### config.mk
export PLATFORM = ihp-sg13g2
export DESIGN_NAME = seq_loader
export DESIGN_NICKNAME = d
export VERILOG_FILES = /design/src/rtl/align_pkg.sv /design/src/rtl/seq_buffer.sv /design/src/rtl/seq_loader.sv
export SDC_FILE = /design/constraint.sdc
export NUM_CORES = 1
export LEC_CHECK = 0
export BUFFER_PORTS_ARGS = -buffer_cell sg13g2_buf_1
export CAP_MARGIN = 30
export CORE_MARGIN = 25
export CORE_UTILIZATION = 35
export DETAILED_ROUTE_END_ITERATION = 8
export RECOVER_POWER = 25
export SYNTH_ARGS = -nofsm -noshare
export SYNTH_HDL_FRONTEND = slang
export SYNTH_HIERARCHICAL = 1
export SYNTH_SLANG_ARGS = --single-unit
### constraint.sdc
create_clock -name clk -period 1.3 [get_ports clk]
set_input_delay 0.195 -clock clk [delete_from_list [all_inputs] [get_ports clk]]
set_output_delay 0.195 -clock clk [all_outputs]
set_load 0.01 [all_outputs]
### src/rtl/align_pkg.sv
// Shared types and defaults for the alignment datapath input stage.
package align_pkg;

    localparam int unsigned SEQ_LEN_DEFAULT = 32;
    localparam int unsigned BASE_W_DEFAULT  = 2;

    typedef logic [1:0] base_t;

    localparam base_t BASE_A = 2'b00;
    localparam base_t BASE_C = 2'b01;
    localparam base_t BASE_G = 2'b10;
    localparam base_t BASE_T = 2'b11;

    typedef enum logic [1:0] {
        IDLE   = 2'd0,
        LOAD_Q = 2'd1,
        LOAD_R = 2'd2,
        HOLD   = 2'd3
    } loader_state_e;

    function automatic int unsigned packed_width(input int unsigned len, input int unsigned base_w);
        return len * base_w;
    endfunction

endpackage

### src/rtl/seq_buffer.sv
// Packed sequence register: one base written per cycle at an index, async clear.
module seq_buffer
    import align_pkg::*;
#(
    parameter int unsigned SEQ_LEN = SEQ_LEN_DEFAULT,
    parameter int unsigned BASE_W  = BASE_W_DEFAULT,
    localparam int unsigned IDX_W  = $clog2(SEQ_LEN),
    localparam int unsigned DATA_W = packed_width(SEQ_LEN, BASE_W)
) (
    input  logic              clk,
    input  logic              rst_n,
    input  logic              wr_en,
    input  logic [IDX_W-1:0]  wr_idx,
    input  logic [BASE_W-1:0] wr_base,
    output logic [DATA_W-1:0] data_o
);

    logic [DATA_W-1:0] data_q;

    // Only the addressed slot changes; all other bases keep their previous value.
    always_ff @(posedge clk or negedge rst_n) begin
        if (!rst_n) begin
            data_q <= '0;
        end else begin
            for (int unsigned i = 0; i < SEQ_LEN; i++) begin
                if (wr_en && (wr_idx == IDX_W'(i))) begin
                    data_q[i*BASE_W +: BASE_W] <= wr_base;
                end
            end
        end
    end

    assign data_o = data_q;

endmodule

### src/rtl/seq_loader.sv
// Serial-to-parallel loader: packs a query then a reference sequence, holds both until acked.
module seq_loader
    import align_pkg::*;
#(
    parameter int unsigned SEQ_LEN = SEQ_LEN_DEFAULT,
    parameter int unsigned BASE_W  = BASE_W_DEFAULT
) (
    input  logic                      clk,
    input  logic                      rst_n,
    input  logic                      start,
    input  logic                      in_valid,
    input  logic [BASE_W-1:0]         in_base,
    output logic                      in_ready,
    output logic [SEQ_LEN*BASE_W-1:0] query_out,
    output logic [SEQ_LEN*BASE_W-1:0] ref_out,
    output logic                      load_done,
    output logic                      busy,
    input  logic                      array_ack
);

    localparam int unsigned IDX_W = $clog2(SEQ_LEN);
    localparam logic [IDX_W-1:0] LAST_IDX = IDX_W'(SEQ_LEN - 1);

    loader_state_e    state_q, state_d;
    logic [IDX_W-1:0] cnt_q, cnt_d;
    logic             load_done_q, load_done_d;
    logic             in_ready_q, in_ready_d;
    logic             busy_q, busy_d;
    logic             accept;
    logic             last_base;
    logic             q_wr_en;
    logic             r_wr_en;

    always_ff @(posedge clk or negedge rst_n) begin
        if (!rst_n) begin
            state_q     <= IDLE;
            cnt_q       <= '0;
            load_done_q <= 1'b0;
            in_ready_q  <= 1'b0;
            busy_q      <= 1'b0;
        end else begin
            state_q     <= state_d;
            cnt_q       <= cnt_d;
            load_done_q <= load_done_d;
            in_ready_q  <= in_ready_d;
            busy_q      <= busy_d;
        end
    end

    // in_ready/busy are registered copies of the next-state decode, so in_valid never reaches in_ready.
    always_comb begin
        state_d     = state_q;
        cnt_d       = cnt_q;
        load_done_d = 1'b0;
        q_wr_en     = 1'b0;
        r_wr_en     = 1'b0;
        accept      = in_valid && in_ready_q;
        last_base   = (cnt_q == LAST_IDX);

        case (state_q)
            IDLE: begin
                if (start) begin
                    state_d = LOAD_Q;
                    cnt_d   = '0;
                end
            end
            LOAD_Q: begin
                if (accept) begin
                    q_wr_en = 1'b1;
                    if (last_base) begin
                        state_d = LOAD_R;
                        cnt_d   = '0;
                    end else begin
                        cnt_d = cnt_q + IDX_W'(1);
                    end
                end
            end
            LOAD_R: begin
                if (accept) begin
                    r_wr_en = 1'b1;
                    if (last_base) begin
                        state_d     = HOLD;
                        cnt_d       = '0;
                        load_done_d = 1'b1;
                    end else begin
                        cnt_d = cnt_q + IDX_W'(1);
                    end
                end
            end
            HOLD: begin
                if (array_ack) begin
                    state_d = start ? LOAD_Q : IDLE;
                    cnt_d   = '0;
                end
            end
            default: begin
                state_d = IDLE;
                cnt_d   = '0;
            end
        endcase

        in_ready_d = (state_d == LOAD_Q) || (state_d == LOAD_R);
        busy_d     = (state_d != IDLE);
    end

    seq_buffer #(
        .SEQ_LEN (SEQ_LEN),
        .BASE_W  (BASE_W)
    ) u_query_buf (
        .clk     (clk),
        .rst_n   (rst_n),
        .wr_en   (q_wr_en),
        .wr_idx  (cnt_q),
        .wr_base (in_base),
        .data_o  (query_out)
    );

    seq_buffer #(
        .SEQ_LEN (SEQ_LEN),
        .BASE_W  (BASE_W)
    ) u_ref_buf (
        .clk     (clk),
        .rst_n   (rst_n),
        .wr_en   (r_wr_en),
        .wr_idx  (cnt_q),
        .wr_base (in_base),
        .data_o  (ref_out)
    );

    assign in_ready  = in_ready_q;
    assign load_done = load_done_q;
    assign busy      = busy_q;

endmodule
==> results of run 1 <==
## flip-flops by register name, summed over array words and instances (netlist names)
register	count
u_query_buf/data_o	64
state_q	2
load_done	1
busy	1
cnt_q	5
u_ref_buf/data_o	64
in_ready	1
## kinds of logic after synthesis
kind of cell / after synthesis / synth area share [%]
AND/OR/NAND/NOR: 122 / 11.5
flip-flops: 138 / 61.7
AO/OA/AOI/OAI: 18 / 1.64
buffers and inverters: 32 / 3.58
multiplexers: 128 / 21.3
XOR/XNOR: 2 / 0.265
## metrics by stage
| stage | util, % | worst slack, ns |
|---|---|---|
| after floorplan | - | 0.0718 |
| after global placement | 41.4 | -0.0270 |
| after detailed placement | 41.4 | -0.0472 |
| after CTS | 46.6 | 0.00327 |
| after global routing | 46.3 | 0.00390 |
| final | 46.3 | 0.0844 |
## power breakdown
part           switching [W]  internal, W  total (W)
Combinational        0.00129      0.00106    0.00235
Clock                0.00152      0.00366    0.00519
Sequential          0.000299      0.00676    0.00706
Total                0.00311       0.0115     0.0146
## placed cells by master, fill, tap and decap left out, drive strengths merged
master	instances
xor2	2
and4	1
nor2b	13
buf	287
nand4	8
nand3	18
nor2	14
dfrbpq	138
o21ai	7
or2	1
a221oi	1
a21o	3
a21oi	7
and2	2
dlygate4sd2	1
mux2	128
nand2b	15
inv	13
nand2	13
and3	2
nor3	25
nor4	10
## worst max-delay path, stage by stage, from the launching register on
cell	delay, ns
dfrbpq_1	0.21
nand2_2	0.08
nor3_2	0.08
buf_2	0.12
nand2_1	0.06
buf_4	0.10
buf_4	0.09
nor3_1	0.16
mux2_1	0.20
## per-layer routing
metal,part of all wire (%),track usage (%)
Metal3,44,9.64
Metal4,0.72,0
Metal5,0.063,0
Metal2,56,15.7
## cell usage after synthesis (6+ instances only)
master    instances
nor2b_1          10
nor4_2            8
buf_1            16
a21oi_1           7
nand3_1          18
dfrbpq_1        138
mux2_1          120
nor3_1           25
o21ai_1           7
nor2_1           10
nand2b_1          9
nand4_1           8
buf_8             9
mux2_2            8
nand2b_2          6
nand2_1          11
## how the worst min path moves through the flow
| stage | end | depth (start not counted) |
|---|---|---|
| 3_3_place_gp | u_query_buf/data_o[34] | 1 |
| 3_5_place_dp | u_ref_buf/data_o[38] | 1 |
| 4_1_cts | busy | 3 |
| 2_1_floorplan | busy | 0 |
| 6_report | busy | 3 |
| 5_1_grt | busy | 3 |
## final cells by class
class / count / area (µm²)
Timing Repair Buffer: 239 / 2000
Clock inverter: 10 / 54.4
Sequential cell: 138 / 6760
Fill cell: 1718 / 16400
Inverter: 3 / 18.1
Multi-Input combinational cell: 270 / 3860
Clock buffer: 49 / 1500
## repair_timing
action                                 4_1_cts  5_1_grt
gates resized for setup                      4        8
pin swaps                                    1        1
endpoints found under the hold margin        0        0
setup buffers                                0        0
setup endpoints to repair                    4       68
==> flow_summary.ini, run 1 <==
[status]
status = finished with violations
violations = fanout limit

[finish]
fin_nets = 708
syn_to_final_growth_pct = 29.6
n_antenna_cell = 0
drive_gt1_share_pct = 17.8
final_cell_area_um2 = 14200
final_cells = 709

[critical_path]
worstPathMaxFanout = 8
cp-startpoint = in_ready
endpoint_kind = flop
r2r_cells = 8
critPathKind = flop to flop
r2r-end = u_query_buf/data_o[50]
crit_required_ns = 1.55
crit_end = u_query_buf/data_o[50]
critical_path_arrival_ns = 1.46
r2r_start = in_ready
crit_path_start_kind = flop
r2r_slack_ns = 0.08

[die]
io_pins = 138
die_area_um2 = 51500
tapCellCount = 0
std_cell_rows = 46
start_util_pct = 35.8
core_area_um2 = 30600
die_h_um = 227
die_w_um = 227

[drt]
drc = 0
firstDrtPassIters = 4
wl_per_cell_um = 33.5
metal4_length_um = 170
initialDrtViolationCount = 186
wl_metal3_um = 10300
detail_route.wirelength_um = 23700
drtAntennaViolNets = 0
viasPerCell = 5.99
metal2_length_um = 13200
num_vias = 4246

[global_routing]
grt_pass1_wl_um = 35500
grt_pass1_vias = 4629
grt_max_degree = 17
overflow = 0
antenna_found_initial = 0
grt_usage_pct = 6.17

[clock_tree]
cts_tree = built
path_clk_slew_ns = 0.02
clk_path_buf_depth = 3
hold_buffers = 0
root_buffer = buf_8
cts_num_sinks = 138
clock_latency_ns = 0.37
cts-buffers-inserted = 49
h-tree-depth = 5

[run]
cap_violations = 0

[place]
placed_area_um2 = 12700
place.gp.congestion = 0.542
hpwl_um = 18600
place_inst = 650
portBuffers = 137

[power]
p_leak_nw = 1130
ir_drop_uv = 9130
power_density_nw_per_um2 = 1030
fin_total_pwr_w = 0.0146

[logic_synthesis]
synth-seq-cells = 138
syn_avg_cell_area_um2 = 24.9
syn_nets = 447
syn-cell-area_um2 = 11000
synth_area_leaders = dfrbpq_1, mux2_1, nor3_1
synth_cells = 440
synth_cell_types = 30
yosysSeqAreaShare_pct = 61.7
synth-warning-count = 5
yosys.area.top_type_share_pct = 61.7
yosysTopAreaCell = dfrbpq_1
synthFlopType = dfrbpq_1

[timing]
maxSlewViolCount = 0
hold_slack_ns = 0.0516
period_minus_slack_ns = 1.22
rsz0062_at_grt = false
tns_ns = 0
slew_headroom_pct = 86.1
finClkSkew_ns = 0.00711
tightest_slew_ns = 0.348
hold_viol_final = 0
finalCritPeriodShare_pct = 93.5
fmax_mhz = 823
drv_fanout = 1
setup_viol = 0

[worst_hold_path]
hp-class = input pin to flop
hold_start = start
No activity file was read; power rests on OpenSTA's default activity.
==> run 2, diff against run 1 <==
--- a/config.mk
+++ b/config.mk
@@ -5,11 +5,11 @@
 export SDC_FILE = /design/constraint.sdc
 export NUM_CORES = 1
 export LEC_CHECK = 0
-export BUFFER_PORTS_ARGS = -buffer_cell sg13g2_buf_1
 export CAP_MARGIN = 30
 export CORE_MARGIN = 25
-export CORE_UTILIZATION = 35
+export CORE_UTILIZATION = 40
 export DETAILED_ROUTE_END_ITERATION = 8
+export DONT_BUFFER_PORTS = 1
 export RECOVER_POWER = 25
 export SYNTH_ARGS = -nofsm -noshare
 export SYNTH_HDL_FRONTEND = slang
==> run 2 against run 1 <==
The flow finishes with violations (hold timing, fanout limit, setup timing). Fmax fell by 7.4%. Cell area fell by 5.0%. Sequential power rose by 3.4%. Worst setup slack got worse by 0.097 ns. Worst hold slack got worse by 0.10 ns. Via count fell by 8.3%. Cell count fell by 19%. Critical path depth rose by 1. Core utilization rose by 4.0 points.
==> flow_summary.ini, run 2 (synthesis gave the netlist of run 1 again) <==
[die]
std_cell_rows = 43
io_pins = 138
die_w_um = 215
tapCellCount = 0
die_h_um = 215
start_util_pct = 40.9
die_area_um2 = 46400
core_area_um2 = 26800

[global_routing]
antenna_found_initial = 0
grt_pass1_vias = 3964
grt_usage_pct = 6.60
grt_pass1_wl_um = 33200
grt_max_degree = 114
overflow = 0

[drt]
initialDrtViolationCount = 190
drtAntennaViolNets = 0
num_vias = 3893
wl_per_cell_um = 42.3
detail_route.wirelength_um = 24200
firstDrtPassIters = 4
viasPerCell = 6.81
drc = 0

[timing]
finClkSkew_ns = 0.0245
slew_headroom_pct = 70.1
setup_viol = 2
tightest_slew_ns = 0.749
period_minus_slack_ns = 1.31
finalCritPeriodShare_pct = 101
fin_ws_ns = -0.0126
maxSlewViolCount = 0
hold_slack_ns = -0.0521
rsz0062_at_grt = true
hold_viol_final = 50
drv_fanout = 5
fmax_mhz = 762

[status]
status = finished with violations
violations = hold timing, fanout limit, setup timing

[finish]
n_antenna_cell = 0
multi_input_area_um2 = 4020
drive_gt1_share_pct = 25.9
final_cells = 572
ff_latch_area_um2 = 6760
fin_nets = 571
nFillCells = 1394
final_cell_mix = dfrbpq_1, mux2_1, buf_1
syn_to_final_growth_pct = 23.1
layout_commonest_cell = dfrbpq_1

[power]
p_leak_nw = 943
ir_drop_uv = 7700
fin_total_pwr_w = 0.0144
power_density_nw_per_um2 = 1070

[place]
hpwl_um = 15300
place_inst = 460
place.gp.congestion = 0.500
portBuffers = 0

[critical_path]
critPathKind = flop to flop
critical_path_arrival_ns = 1.56
worstPathMaxFanout = 4
crit_required_ns = 1.54
endpoint_kind = flop
crit_path_start_kind = flop

[clock_tree]
cts_tree = built
path_clk_slew_ns = 0.02
cts_num_sinks = 138
clock_latency_ns = 0.38
root_buffer = buf_8
clk_path_buf_depth = 3
h-tree-depth = 5
cts-buffers-inserted = 49

[run]
cap_violations = 0

[worst_hold_path]
hp-class = input pin to async pin
## run 2: repair_timing
action,in CTS,in global routing
gates resized for setup,8,47
pin swaps,1,14
hold buffers,13,6
gates cloned,0,0
setup endpoints to repair,79,122
hold endpoints to repair,52,86
setup buffers,1,22
## run 2: power breakdown
part	switching [W]	internal (W)
clock network	0.00155	0.00367
logic	0.00101	0.000920
registers	0.000533	0.00676
total	0.00309	0.0114
## run 2: routing by layer
metal | vias to the layer above | track usage (%) | wire, µm
Metal3 | 59 | 10.5 | 10600
Metal4 | 0 | 0.0668 | 358
Metal5 | - | 0 | 0
Metal1 | 1941 | - | -
Metal2 | 1893 | 16.5 | 13200
## run 2: layout make-up
type,instances,share of cell area (%)
Sequential cell,138,50.2
Multi-Input combinational cell,270,29.8
Clock buffer,49,11.2
Timing Repair Buffer,102,8.31
Clock inverter,10,0.404
Inverter,3,0.135
## run 2: final timing paths
kind                                           to  depth (start not counted)                  from  slack [ns]
min in group clk                         in_ready                          4             array_ack        0.07
setup / recovery           u_query_buf/data_o[35]                          9              in_ready       -0.01
hold reg to reg              u_ref_buf/data_o[13]                          1  u_ref_buf/data_o[13]        0.35
max in group asynchronous    u_ref_buf/data_o[35]                          1                 rst_n        0.27
setup reg to reg           u_query_buf/data_o[35]                          9              in_ready       -0.01
hold / removal               u_ref_buf/data_o[15]                          0                 rst_n       -0.05
## run 2: critical path, cell delays in order, from the launching register on
cell	delay [ns]
dfrbpq_2	0.19
nand2_2	0.06
nor3_2	0.13
buf_8	0.12
buf_2	0.08
nand2_2	0.06
buf_8	0.09
buf_1	0.07
nor4_2	0.16
mux2_1	0.21
## run 2: per-stage QoR
step / util (%) / setup slack [ns] / setup TNS (ns) / area (µm²)
6_report: 50.4 / -0.0126 / -0.0198 / 13500
5_1_grt: 50.4 / -0.144 / -4.13 / 13500
4_1_cts: 47.8 / 0.00403 / 0 / 12800
3_5_place_dp: 41.1 / -0.0995 / -2.48 / 11000
3_3_place_gp: 41.1 / -0.0773 / -1.30 / 11000
2_1_floorplan: - / 0.0718 / 0 / 11000
